### config.mk
export PLATFORM = ihp-sg13g2
export DESIGN_NAME = syscall_responder
export DESIGN_NICKNAME = d
export VERILOG_FILES = /design/src/rtl/syscall_responder.sv
export SDC_FILE = /design/constraint.sdc
export NUM_CORES = 1
export LEC_CHECK = 0
export ABC_AREA = 1
export BUFFER_PORTS_ARGS = -buffer_cell sg13g2_buf_2
export CAP_MARGIN = 20
export CORE_ASPECT_RATIO = 0.9
export CORE_MARGIN = 22
export CORE_UTILIZATION = 50
export CTS_CLUSTER_DIAMETER = 30
export CTS_CLUSTER_SIZE = 4
export DETAILED_ROUTE_END_ITERATION = 8
export PLACE_DENSITY_LB_ADDON = 0.15
export SETUP_SLACK_MARGIN = 0.4
export SLEW_MARGIN = 20
export SYNTH_ARGS = -nofsm -noshare
export SYNTH_HDL_FRONTEND = slang
export SYNTH_SLANG_ARGS = --single-unit
### constraint.sdc
create_clock -name clk -period 4 [get_ports clk]
set_input_delay 0 -clock clk [delete_from_list [all_inputs] [get_ports clk]]
set_output_delay 0 -clock clk [all_outputs]
set_load 0.1 [all_outputs]
### src/rtl/syscall_responder.sv
// syscall_responder: services the decoder's show/halt syscalls.
// It keeps the display latch and the halt/resume FSM, and conditions the raw
// board "go" button: 2-flop synchronizer, debounce, then rising-edge detect.
module syscall_responder #(
    parameter int DEBOUNCE_CYCLES = 1000000,
    parameter int CNT_W           = 16
) (
    input  logic             clk,
    input  logic             rst_n,
    input  logic             show_i,
    input  logic             halt_i,
    input  logic [31:0]      a0_i,
    input  logic             adv_i,
    input  logic             go_btn_i,
    output logic             stall_o,
    output logic             go_o,
    output logic             halted_o,
    output logic [31:0]      disp_o,
    output logic [CNT_W-1:0] show_cnt_o,
    output logic [CNT_W-1:0] halt_cnt_o
);

    localparam int              DB_W    = $clog2(DEBOUNCE_CYCLES);
    localparam logic [DB_W-1:0] DB_LAST = DB_W'(DEBOUNCE_CYCLES - 1);

    typedef enum logic [1:0] {
        RUN     = 2'd0,
        HALT    = 2'd1,
        RELEASE = 2'd2
    } state_t;

    state_t            state;
    state_t            state_nxt;

    logic              btn_meta;
    logic              btn_s;
    logic [DB_W-1:0]   db_cnt;
    logic              go_clean;
    logic              go_clean_d;
    logic              go_rise;

    logic              show_acc;
    logic              halt_acc;

    logic [31:0]       disp;
    logic [CNT_W-1:0]  show_cnt;
    logic [CNT_W-1:0]  halt_cnt;

    // Two-flop synchronizer for the asynchronous button input.
    always_ff @(posedge clk) begin
        if (!rst_n) begin
            btn_meta <= 1'b0;
            btn_s    <= 1'b0;
        end else begin
            btn_meta <= go_btn_i;
            btn_s    <= btn_meta;
        end
    end

    // Debounce: accept a new level only after it has differed for DEBOUNCE_CYCLES edges in a row.
    always_ff @(posedge clk) begin
        if (!rst_n) begin
            db_cnt     <= '0;
            go_clean   <= 1'b0;
            go_clean_d <= 1'b0;
        end else begin
            go_clean_d <= go_clean;
            if (btn_s == go_clean) begin
                db_cnt <= '0;
            end else if (db_cnt == DB_LAST) begin
                go_clean <= btn_s;
                db_cnt   <= '0;
            end else begin
                db_cnt <= db_cnt + DB_W'(1);
            end
        end
    end

    // Only the press (clean 0->1) resumes; release and held levels do nothing.
    assign go_rise = go_clean & ~go_clean_d;

    // FSM state register.
    always_ff @(posedge clk) begin
        if (!rst_n) begin
            state <= RUN;
        end else begin
            state <= state_nxt;
        end
    end

    // Next-state and request acceptance; requests are only honoured in RUN.
    always_comb begin
        state_nxt = state;
        show_acc  = 1'b0;
        halt_acc  = 1'b0;
        case (state)
            RUN: begin
                show_acc = show_i & adv_i;
                halt_acc = halt_i & adv_i;
                if (halt_acc) begin
                    state_nxt = HALT;
                end
            end
            HALT: begin
                if (go_rise) begin
                    state_nxt = RELEASE;
                end
            end
            RELEASE: begin
                // The held syscall is the one being released, so halt_i is ignored here.
                state_nxt = RUN;
            end
            default: begin
                state_nxt = RUN;
            end
        endcase
    end

    // Display latch and event counters (counters wrap naturally).
    always_ff @(posedge clk) begin
        if (!rst_n) begin
            disp     <= '0;
            show_cnt <= '0;
            halt_cnt <= '0;
        end else begin
            if (show_acc) begin
                disp     <= a0_i;
                show_cnt <= show_cnt + CNT_W'(1);
            end
            if (halt_acc) begin
                halt_cnt <= halt_cnt + CNT_W'(1);
            end
        end
    end

    assign stall_o    = (state == HALT);
    assign halted_o   = (state == HALT);
    assign go_o       = (state == RELEASE);
    assign disp_o     = disp;
    assign show_cnt_o = show_cnt;
    assign halt_cnt_o = halt_cnt;

endmodule

==> impl_metrics.py, run 1 <==
metrics = {
    "place": {
        "postPlaceCellArea_sq_um": 8990,
        "gp_congestion": 0.531,
        "io_buffers": 104,
        "detailed_place_hpwl_um": 11000,
        "post-place-ws_ns": 2.16,
    },
    "global_routing": {
        "grt_pass1_vias": 3619,
        "grt_pass1_wl_um": 22800,
        "grt_start_max_net_pins": 17,
        "grt.total_usage_pct": 7.36,
        "grt_overflow": 0,
        "antenna_found_initial": 0,
    },
    "synth": {
        "synth.distinct_cells": 23,
        "ys_top_cells_by_area": "dfrbpq_1 (60%), inv_1 (6.4%), nor2_1 (6.4%), nor3_1 (6.4%), a21oi_1 (5.0%)",
        "syn_inst": 459,
        "ys_top_cells_by_count": "dfrbpq_1 (90), inv_1 (87), nor2_1 (65)",
        "ys_seq_area_share_pct": 59.8,
        "yosysTopAreaCellShare_pct": 59.8,
        "synth_flop_cell": "dfrbpq_1",
        "avgSynthCellArea_sq_um": 16.1,
        "yosys_warnings": 1,
        "synth_most_common_cell": "dfrbpq_1",
        "synth_top_cell_by_area": "dfrbpq_1",
        "netlist_area_sq_um": 7380,
        "ys_seq_elements": 90,
    },
    "routing": {
        "drt_wl_total_um": 14500,
        "drt_iter0_markers": 115,
        "post_drt_via_cell_ratio": 5.01,
        "postRouteAntennaNets": 0,
        "first_pass_iters": 4,
        "drc": 0,
        "vias": 3601,
        "avgRoutedWirePerCell_um": 20.2,
    },
    "sta": {
        "setup_viol": 0,
        "relSlewSlack_pct": 89.1,
        "finalCritPeriodShare_pct": 47.9,
        "whs_ns": 0.0485,
        "grt_setup_unrepaired": "no",
        "maxSlewViolCount": 0,
        "fmax_mhz": 522,
        "finalWorstSetupSlack_ns": 2.08,
        "tns_ns": 0,
        "fin_skew_ns": 0.00784,
        "worst_pin_slew_ns": 0.274,
        "hold_viol": 0,
        "post-route-min-period_ns": 1.92,
        "drv_fanout": 1,
    },
    "cells_and_area": {
        "fillers": 724,
        "multi_input_area_sq_um": 2350,
        "synthToLayoutAreaGrowth_pct": 36.5,
        "seq_area_sq_um": 4410,
        "drive_above_1_share_pct": 18.9,
        "fin_area_sq_um": 10100,
        "final_nets": 753,
        "diodes": 0,
    },
    "clocking": {
        "cts_tree": "done",
        "h-tree-depth": 4,
        "postCtsSetupRepairBufs": 0,
        "cts_buffer_depth": 2,
        "clk_latency_ns": 0.34,
        "cts_made_buffers": 17,
        "clkTransAtPathRegs_ns": 0.03,
        "cts.sinks": 90,
        "root_buffer": "buf_4",
    },
    "power": {
        "p_leak_nw": 328,
        "p_total_mw": 1.98,
        "ir_drop_mv": 4.57,
        "power_density_nw_per_um2": 196,
    },
    "setup_path": {
        "crit_fanout": 8,
        "worstPathArrival_ns": 2.12,
        "endpoint_kind": "flip-flop",
        "crit_required_ns": 4.20,
        "critPathLaunchType": "flip-flop",
        "critPathKind": "flip-flop to flip-flop",
    },
    "floorplan": {
        "tap_cells": 0,
        "dieArea_sq_um": 27400,
        "die_y_um": 159,
        "fp.dieW_um": 172,
        "core_area_sq_um": 14500,
        "start_util_pct": 50.9,
        "ios": 105,
        "core.rowCount": 30,
    },
    "outcome": {
        "status": "finished with violations",
        "violations": "max-fanout violations",
    },
    "worst_hold_path": {
        "min_path_type": "primary input to flip-flop",
    },
    "run": {
        "maxCapViolCount": 0,
    },
}
power breakdown:
part | switching (mW) | internal [mW] | total [mW]
clock | 0.217 | 0.306 | 0.523
sequential | 0.00869 | 1.25 | 1.26
combinational | 0.140 | 0.0561 | 0.196
total | 0.366 | 1.61 | 1.98
stage by stage:
| step | util, % | std cells |
|---|---|---|
| 2_1_floorplan | - | 548 |
| 3_3_place_gp | 62.1 | 656 |
| 3_5_place_dp | 62.1 | 656 |
| 4_1_cts | 69.5 | 719 |
| 5_1_grt | 69.5 | 719 |
| 6_report | 69.5 | 719 |
repair_timing:
action / CTS / global route
endpoints found under the hold margin: 36 / 0
hold buffers: 40 / 0
resized for setup: 0 / 0
path summary, 6_finish.rpt:
kind              startpoint             to  slack (ns)  cells past startpoint
hold reg to reg     btn_meta          btn_s        0.26                      2
setup reg to reg    state[1]     disp_o[20]        2.08                     10
setup / recovery    state[1]     disp_o[20]        2.08                     10
hold / removal         adv_i  halt_cnt_o[1]        0.05                      5
kinds of logic (layout without fill, tap and decap cells):
family	count (synthesis)	count (layout)	share of synthesized area (%)
buf+inv	105	276	8.24
compound gates	77	77	9.52
xor+xnor	5	5	0.984
simple gates	181	181	21.4
flops	90	90	59.8
other cells	1	90	0.0984
layout make-up:
type | instances | area share (%)
clock buffer | 17 | 3.89
clock inverter | 6 | 0.324
inverter | 87 | 4.70
multi-input combinational | 263 | 23.4
sequential | 90 | 43.8
tie | 90 | 6.49
timing repair buffer | 166 | 17.4
cells in the final DEF (no fill, tap or decap):
master | synthesis | final
a21o_1 | 1 | 1
a21oi_1 | 41 | 41
and2_1 | 1 | 1
buf_1 | 16 | 22
buf_2 | 2 | 104
buf_4 | 0 | 1
buf_8 | 0 | 16
dfrbpq_1 | 90 | 90
dlygate4sd3_1 | 0 | 40
inv_1 | 87 | 93
nand2_1 | 26 | 26
nand2_2 | 5 | 5
nand2b_1 | 2 | 2
nand3_1 | 8 | 8
nand4_1 | 5 | 5
nor2_1 | 65 | 65
nor2b_1 | 3 | 3
nor2b_2 | 1 | 1
nor3_1 | 52 | 52
nor3_2 | 8 | 8
nor4_1 | 4 | 4
nor4_2 | 1 | 1
o21ai_1 | 35 | 35
tiehi | 1 | 90
xnor2_1 | 3 | 3
xor2_1 | 2 | 2
metal layers:
layer / wire length, um / vias up / global-route usage, %
Metal2: 8490 / 1579 / 19.6
Metal3: 5790 / 57 / 10.7
Metal5: 0 / - / 0
Metal4: 225 / 0 / 0
Metal1: - / 1965 / -
state kept, by name, summed over array words and instances, names as in the netlist:
signal      cells
btn_meta        1
btn_s           1
db_cnt         20
disp_o         32
go_clean        1
go_clean_d      1
halt_cnt_o     16
show_cnt_o     16
state           2
worst max-delay path, stage by stage (launching register included):
cell	delay (ns)
dfrbpq_1	0.20
nor2_1	0.07
nand2b_1	0.10
buf_1	0.16
buf_1	0.20
buf_1	0.17
buf_1	0.14
buf_1	0.18
o21ai_1	0.10
dlygate4sd3_1	0.40
a21oi_1	0.08
(Power assumes the default switching activity.)
==> run 2, diff against run 1 <==
Settings changed: ABC_AREA 1 to 0.
Clock period 4 ns to 1.9 ns, I/O delays scaled along.
==> run 2 against run 1 <==
The run still ends with max-fanout violations unresolved. Synthesized cell count is 1.3% lower. Global-route usage is 0.13 points lower. Critical path depth is 4 lower. Cell count is 1.5% lower. First-iteration DRC count is 15% higher. Critical endpoint is now db_cnt[15].
==> impl_metrics.py, run 2 <==
metrics = {
    "routing": {
        "vias": 3682,
        "drt_wl_total_um": 15200,
        "post_drt_via_cell_ratio": 5.20,
        "drc": 0,
        "first_pass_iters": 4,
        "avgRoutedWirePerCell_um": 21.4,
        "drt_iter0_markers": 132,
        "postRouteAntennaNets": 0,
    },
    "outcome": {
        "status": "finished with violations",
        "violations": "max-fanout violations",
    },
    "place": {
        "postPlaceCellArea_sq_um": 9540,
        "io_buffers": 104,
        "post-place-ws_ns": 0.435,
        "gp_congestion": 0.525,
        "placedCellCount": 646,
        "detailed_place_hpwl_um": 11500,
    },
    "global_routing": {
        "grt_overflow": 0,
        "grt_pass1_wl_um": 23900,
        "grt_pass1_vias": 3767,
        "grt.total_usage_pct": 7.23,
        "grt_start_max_net_pins": 17,
        "antenna_found_initial": 0,
    },
    "sta": {
        "finalWorstSetupSlack_ns": 0.509,
        "drv_fanout": 1,
        "worst_pin_slew_ns": 0.329,
        "fin_skew_ns": 0.00495,
        "maxSlewViolCount": 0,
        "tns_ns": 0,
        "relSlewSlack_pct": 86.9,
        "hold_viol": 0,
        "post-route-min-period_ns": 1.39,
        "finalCritPeriodShare_pct": 73.2,
        "grt_setup_unrepaired": "no",
        "fmax_mhz": 719,
        "whs_ns": 0.0618,
        "setup_viol": 0,
    },
    "setup_path": {
        "critPathLaunchType": "flip-flop",
        "endpoint_kind": "flip-flop",
        "crit_fanout": 8,
        "worstPathArrival_ns": 1.59,
        "critPathKind": "flip-flop to flip-flop",
        "crit_required_ns": 2.10,
    },
    "cells_and_area": {
        "fillers": 752,
        "final_nets": 742,
        "drive_above_1_share_pct": 19.4,
        "fin_cells": 708,
        "final_cell_mix": "buf_2 (106), dfrbpq_1 (90), tiehi (90)",
        "layout_commonest_cell": "buf_2",
        "largest_register_ffs": 32,
        "synthToLayoutAreaGrowth_pct": 31.6,
        "diodes": 0,
        "fin_area_sq_um": 10600,
        "final_core_util_pct": 67.7,
    },
    "floorplan": {
        "core.rowCount": 31,
        "dieArea_sq_um": 29100,
        "fp.dieW_um": 177,
        "start_util_pct": 51.5,
        "core_area_sq_um": 15600,
        "ios": 105,
        "die_y_um": 164,
        "tap_cells": 0,
    },
    "power": {
        "ir_drop_mv": 5.54,
        "power_density_nw_per_um2": 389,
        "p_leak_nw": 375,
        "p_total_mw": 4.10,
    },
    "synth": {
        "synth_most_common_cell": "dfrbpq_1",
        "ys_top_cells_by_count": "dfrbpq_1 (90), nand2_1 (46), a21oi_1 (44)",
        "yosysTopAreaCellShare_pct": 55.0,
        "netlist_area_sq_um": 8020,
        "avgSynthCellArea_sq_um": 17.7,
        "ys_seq_elements": 90,
        "synth_flop_cell": "dfrbpq_1",
        "synth_top_cell_by_area": "dfrbpq_1",
        "synth.distinct_cells": 32,
        "ys_seq_area_share_pct": 55.0,
        "yosys_warnings": 1,
        "syn_inst": 453,
        "ys_top_cells_by_area": "dfrbpq_1 (55%), a21oi_1 (5.0%), nand2_1 (4.2%), nand2b_1 (3.6%), xnor2_1 (2.9%)",
    },
    "clocking": {
        "clk_latency_ns": 0.34,
        "clkTransAtPathRegs_ns": 0.04,
        "h-tree-depth": 4,
        "cts_made_buffers": 17,
        "root_buffer": "buf_4",
        "cts.sinks": 90,
        "cts_tree": "done",
        "ctsResizeCount": 0,
        "cts_buffer_depth": 2,
    },
    "worst_hold_path": {
        "min_path_type": "primary input to flip-flop",
    },
    "run": {
        "maxCapViolCount": 0,
    },
}
## run 2: cell count changes in the layout (fill, tap and decap cells not counted), moves of 14 or more
| cell | change |
|---|---|
| nor3_1 | -40 |
| nand2_1 | +20 |
| nor2_1 | -35 |
| nand2b_1 | +30 |
| and2_1 | +14 |
| o21ai_1 | -18 |
| inv_1 | -71 |
## run 2: power by group
part | switching [mW] | internal, mW | total [mW]
Clock | 0.483 | 0.645 | 1.13
Sequential | 0.0155 | 2.61 | 2.63
Combinational | 0.230 | 0.118 | 0.348
Total | 0.729 | 3.37 | 4.10
## run 2: final timing paths
path / from / slack, ns / endpoint / cells after the start
setup / recovery: db_cnt[0] / 0.51 / db_cnt[15] / 6
hold / removal: halt_i / 0.06 / state[0] / 4
setup reg to reg: db_cnt[0] / 0.51 / db_cnt[15] / 6
hold reg to reg: btn_meta / 0.26 / btn_s / 1
## run 2: worst max-delay path: stages (launching register included)
cell and delay (ns):
dfrbpq_1 0.25, nand4_1 0.14, buf_1 0.17, or4_1 0.25, buf_1 0.16, or3_1 0.16, a221oi_1 0.14
## run 2: layout make-up
type / instances / area, sq um / area share, %
sequential: 90 / 4410 / 41.8
inverter: 16 / 87.1 / 0.825
timing repair buffer: 175 / 1770 / 16.8
clock buffer: 17 / 392 / 3.71
tie: 90 / 653 / 6.19
clock inverter: 6 / 32.7 / 0.309
multi-input combinational: 314 / 3210 / 30.4
## run 2: cell families (layout without fill, tap and decap cells)
family / after synthesis / after routing / share of synthesized area (%)
AND/OR/NAND/NOR: 211 / 211 / 25.1
XOR/XNOR: 29 / 29 / 5.25
buffers and inverters: 48 / 214 / 4.89
other: 1 / 90 / 0.0905
multiplexers: 8 / 8 / 1.83
flip-flops: 90 / 90 / 55.0
AO/OA/AOI/OAI: 66 / 66 / 7.81
## run 2: repair_timing
action	in CTS	in global routing
hold endpoints to repair	38	0
endpoints found under the setup margin	0	8
setup buffers	0	5
hold buffers	34	0
## run 2: routing by layer
layer   vias up  track usage (%)  wire (um)
Metal1     2029                -          -
Metal2     1597             20.2       9030
Metal3       56             10.0       5920
Metal4        0                0        197
Metal5        -                0          0
==> run 3, diff against run 2 <==
Settings changed: ABC_AREA 0 to 1, CORE_UTILIZATION 50 to 49.
Clock period 1.9 ns to 1.1 ns, I/O delays scaled along.
==> run 3 against run 2 <==
The run now fails in 5_1_grt. Synthesized cell count increased by 1.3%. Synthesized area decreased by 8.0%.
==> impl_metrics.py, run 3 <==
metrics = {
    "outcome": {
        "status": "did not finish",
        "stop_stage": "5_1_grt",
        "stop_error": "[ERROR DPL-0038] Utilization greater than 100%, impossible to legalize",
    },
    "synth": {
        "netlist_area_sq_um": 7380,
        "synthMuxAreaShare_pct": 0,
        "ys_top_cells_by_count": "dfrbpq_1 (90), inv_1 (87), nor2_1 (65)",
        "synth_most_common_cell": "dfrbpq_1",
        "synth_top_cell_by_area": "dfrbpq_1",
        "ys_seq_elements": 90,
        "avgSynthCellArea_sq_um": 16.1,
        "synth_xor_xnor_area_share_pct": 0.984,
        "syn_inst": 459,
        "synth_compound_area_share_pct": 9.52,
        "synthSimpleGateAreaFrac_pct": 21.4,
        "synth.distinct_cells": 23,
        "ys_top_cells_by_area": "dfrbpq_1 (60%), inv_1 (6.4%), nor2_1 (6.4%), nor3_1 (6.4%), a21oi_1 (5.0%)",
        "yosysTopAreaCellShare_pct": 59.8,
        "yosys_warnings": 1,
        "ys_seq_area_share_pct": 59.8,
        "synth_comb_area_leader": "simple AND/OR/NAND/NOR gates",
        "synth_flop_cell": "dfrbpq_1",
    },
    "floorplan": {
        "start_util_pct": 50.4,
        "fp.dieW_um": 173,
        "core.rowCount": 30,
        "die_y_um": 160,
        "ios": 105,
    },
    "place": {
        "postPlaceCellArea_sq_um": 9940,
        "io_buffers": 104,
        "detailed_place_hpwl_um": 11900,
        "post-place-ws_ns": -0.398,
        "gp_congestion": 0.562,
    },
    "clocking": {
        "root_buffer": "buf_4",
        "h-tree-depth": 4,
        "cts_buffer_depth": 2,
        "cts.sinks": 90,
        "cts_made_buffers": 17,
    },
    "sta": {
        "worst_endpoint_kind": "register input",
        "crit_endpoint": "db_cnt[18]$_SDFF_PP0_/D",
    },
    "global_routing": {
        "grt_start_max_net_pins": 17,
    },
}
## run 3: cell types whose count changed after synthesis, moves of 7 or more
cell,change
or3_1,-12
nor3_1,+40
xor2_1,-11
nand2b_1,-30
mux2_1,-7
o21ai_1,+18
xnor2_1,-13
nor2_1,+35
nand2_1,-20
nand4_1,-13
and2_1,-14
inv_1,+71
## run 3: metrics by stage
stage / TNS [ns] / cells
4_1_cts: -9.70 / 852
3_5_place_dp: -11.18 / 743
3_3_place_gp: -7.62 / 743
2_1_floorplan: -6.86 / 548
## run 3: kinds of logic after synthesis
family,count (synthesis)
compound gates,77
flops,90
other cells,1
xor+xnor,5
buf+inv,105
simple gates,181
## run 3: repair_timing
action,CTS
hold buffers,34
pin swaps,25
endpoints found under the hold margin,34
setup buffers,46
setup endpoints to repair,153
gates resized for setup,293
==> run 4, diff against run 3 <==
Settings changed: CORE_ASPECT_RATIO 0.9 to not set, CORE_UTILIZATION 49 to 35, CTS_CLUSTER_DIAMETER 30 to not set, CTS_CLUSTER_SIZE 4 to not set, SETUP_SLACK_MARGIN 0.4 to not set.
Clock period 1.1 ns to 1.45 ns, I/O delays scaled along.
==> run 4 against run 3 <==
The flow now finishes, with violations (max-fanout violations).
==> impl_metrics.py, run 4 (same netlist as run 1, synthesis figures left out) <==
metrics = {
    "routing": {
        "avgRoutedWirePerCell_um": 18.8,
        "vias": 3601,
        "dr_wl_metal3_um": 6330,
        "drt_wl_total_um": 14600,
        "drt_iter0_markers": 99,
        "postRouteAntennaNets": 0,
        "drc": 0,
        "post_drt_via_cell_ratio": 4.64,
        "wl_metal4_um": 296,
        "wl_metal2_um": 7950,
        "first_pass_iters": 4,
    },
    "setup_path": {
        "critPathKind": "flip-flop to flip-flop",
        "crit_fanout": 4,
        "ff2ff_path_depth": 13,
        "slowest_delay_ns": 0.18,
        "critPathLaunchType": "flip-flop",
        "cpMaxStageDelayCell": "dfrbpq_2",
        "r2r-end": "show_cnt_o[13]",
        "crit_family": "simple AND/OR/NAND/NOR gates",
        "worstPathArrival_ns": 1.60,
        "crit_chain": "nor2_2 -> nand2b_1 -> nor3_2 -> nand2_2 -> nor3_2 -> nand2_2 -> nor3_2 -> nand2_2 -> nor2b_2 -> nand2_2 -> nor3_2 -> nor2_1 -> nor3_1",
        "endpoint_kind": "flip-flop",
        "crit_buf_inv": 0,
        "r2r-start": "state[1]",
        "crit_required_ns": 1.61,
        "r2r_slack_ns": 0.01,
    },
    "floorplan": {
        "start_util_pct": 35.4,
        "core_area_sq_um": 20800,
        "dieArea_sq_um": 35800,
        "core.rowCount": 38,
        "ios": 105,
        "fp.dieW_um": 189,
        "die_y_um": 189,
        "tap_cells": 0,
    },
    "global_routing": {
        "grt_pass1_vias": 3772,
        "grt_start_max_net_pins": 17,
        "grt_overflow": 0,
        "antenna_found_initial": 0,
        "grt_pass1_wl_um": 23100,
        "grt.total_usage_pct": 5.61,
    },
    "sta": {
        "post-route-min-period_ns": 1.44,
        "whs_ns": 0.0323,
        "setup_viol": 0,
        "grt_setup_unrepaired": "yes",
        "maxSlewViolCount": 0,
        "finalCritPeriodShare_pct": 99.1,
        "relSlewSlack_pct": 90.8,
        "fin_skew_ns": 0.0109,
        "worst_pin_slew_ns": 0.231,
        "hold_viol": 0,
        "drv_fanout": 1,
        "tns_ns": 0,
        "fmax_mhz": 696,
    },
    "clocking": {
        "cts_made_buffers": 17,
        "cts_buffer_depth": 2,
        "cts.sinks": 90,
        "root_buffer": "buf_8",
        "h-tree-depth": 4,
        "clk_latency_ns": 0.30,
        "clkTransAtPathRegs_ns": 0.03,
        "cts_tree": "done",
    },
    "worst_hold_path": {
        "holdCritStartpoint": "rst_n",
        "min_path_type": "primary input to flip-flop",
        "min_path_cells": 3,
        "hold_path_end": "show_cnt_o[15]",
    },
    "cells_and_area": {
        "synthToLayoutAreaGrowth_pct": 48.9,
        "largest_register_ffs": 32,
        "layout_commonest_cell": "buf_2",
        "final_nets": 801,
        "diodes": 0,
        "drive_above_1_share_pct": 24.2,
        "final_cell_mix": "buf_2 (107), tiehi (90), inv_1 (87)",
        "fillers": 1190,
    },
    "outcome": {
        "status": "finished with violations",
        "violations": "max-fanout violations",
    },
    "run": {
        "maxCapViolCount": 0,
    },
    "place": {
        "io_buffers": 104,
        "gp_congestion": 0.556,
        "detailed_place_hpwl_um": 11300,
    },
    "power": {
        "ir_drop_mv": 14.5,
        "p_leak_nw": 679,
        "p_total_mw": 6.51,
        "power_density_nw_per_um2": 592,
    },
}
## run 4: how the worst max path moves through the flow
stage               from        endpoint  slack [ns]  depth (start not counted)
6_report        state[1]  show_cnt_o[13]        0.01                         13
5_1_grt         state[1]  show_cnt_o[13]       -0.13                         13
4_1_cts         state[1]  halt_cnt_o[11]      -0.003                         13
3_5_place_dp    state[1]  halt_cnt_o[12]      -0.006                         13
3_3_place_gp   db_cnt[0]      db_cnt[12]        0.04                         11
2_1_floorplan   state[1]  halt_cnt_o[12]       -0.08                         14
## run 4: area by class of cell
type	count	area, sq um	area share, %
Clock inverter	6	32.7	0.297
Timing Repair Buffer	214	2060	18.8
Clock buffer	26	815	7.42
Multi-Input combinational cell	263	2500	22.8
Tie cell	90	653	5.95
Inverter	87	484	4.41
Sequential cell	90	4430	40.4
## run 4: through the flow
step	cells	utilization [%]	setup slack, ns	instance area, sq um
floorplan	548	-	-0.0808	8070
global placement	686	44.5	0.0444	9270
detailed placement	686	44.5	-0.00563	9270
CTS	764	51.7	-0.00317	10800
global route	776	52.8	-0.130	11000
finish	776	52.8	0.0136	11000
## run 4: report_power, final
group / internal (mW) / switching (mW)
combinational: 0.147 / 0.379
clock: 1.73 / 0.774
sequential: 3.45 / 0.0234
total: 5.33 / 1.18
## run 4: what timing repair did
action                                  in CTS  in global routing
endpoints found under the hold margin       33                  0
pin swaps                                    1                 14
gates resized for setup                      2                 27
setup buffers                               13                 13
hold buffers                                33                  0
endpoints found under the setup margin       4                 29
## run 4: worst reg2reg max path, stage by stage, from the launching register on
cell and delay (ns):
dfrbpq_2 0.18, nor2_2 0.06, nand2b_1 0.10, nor3_2 0.12, nand2_2 0.07, nor3_2 0.10, nand2_2 0.08, nor3_2 0.10
nand2_2 0.07, nor2b_2 0.08, nand2_2 0.11, nor3_2 0.11, nor2_1 0.05, nor3_1 0.07
## run 4: routing by layer
layer / vias to the layer above / GRT usage [%] / share of wire (%)
Metal4: 0 / 0.163 / 2.0
Metal2: 1484 / 14.1 / 55
Metal1: 2079 / - / -
Metal5: - / 0 / 0
Metal3: 38 / 8.82 / 43
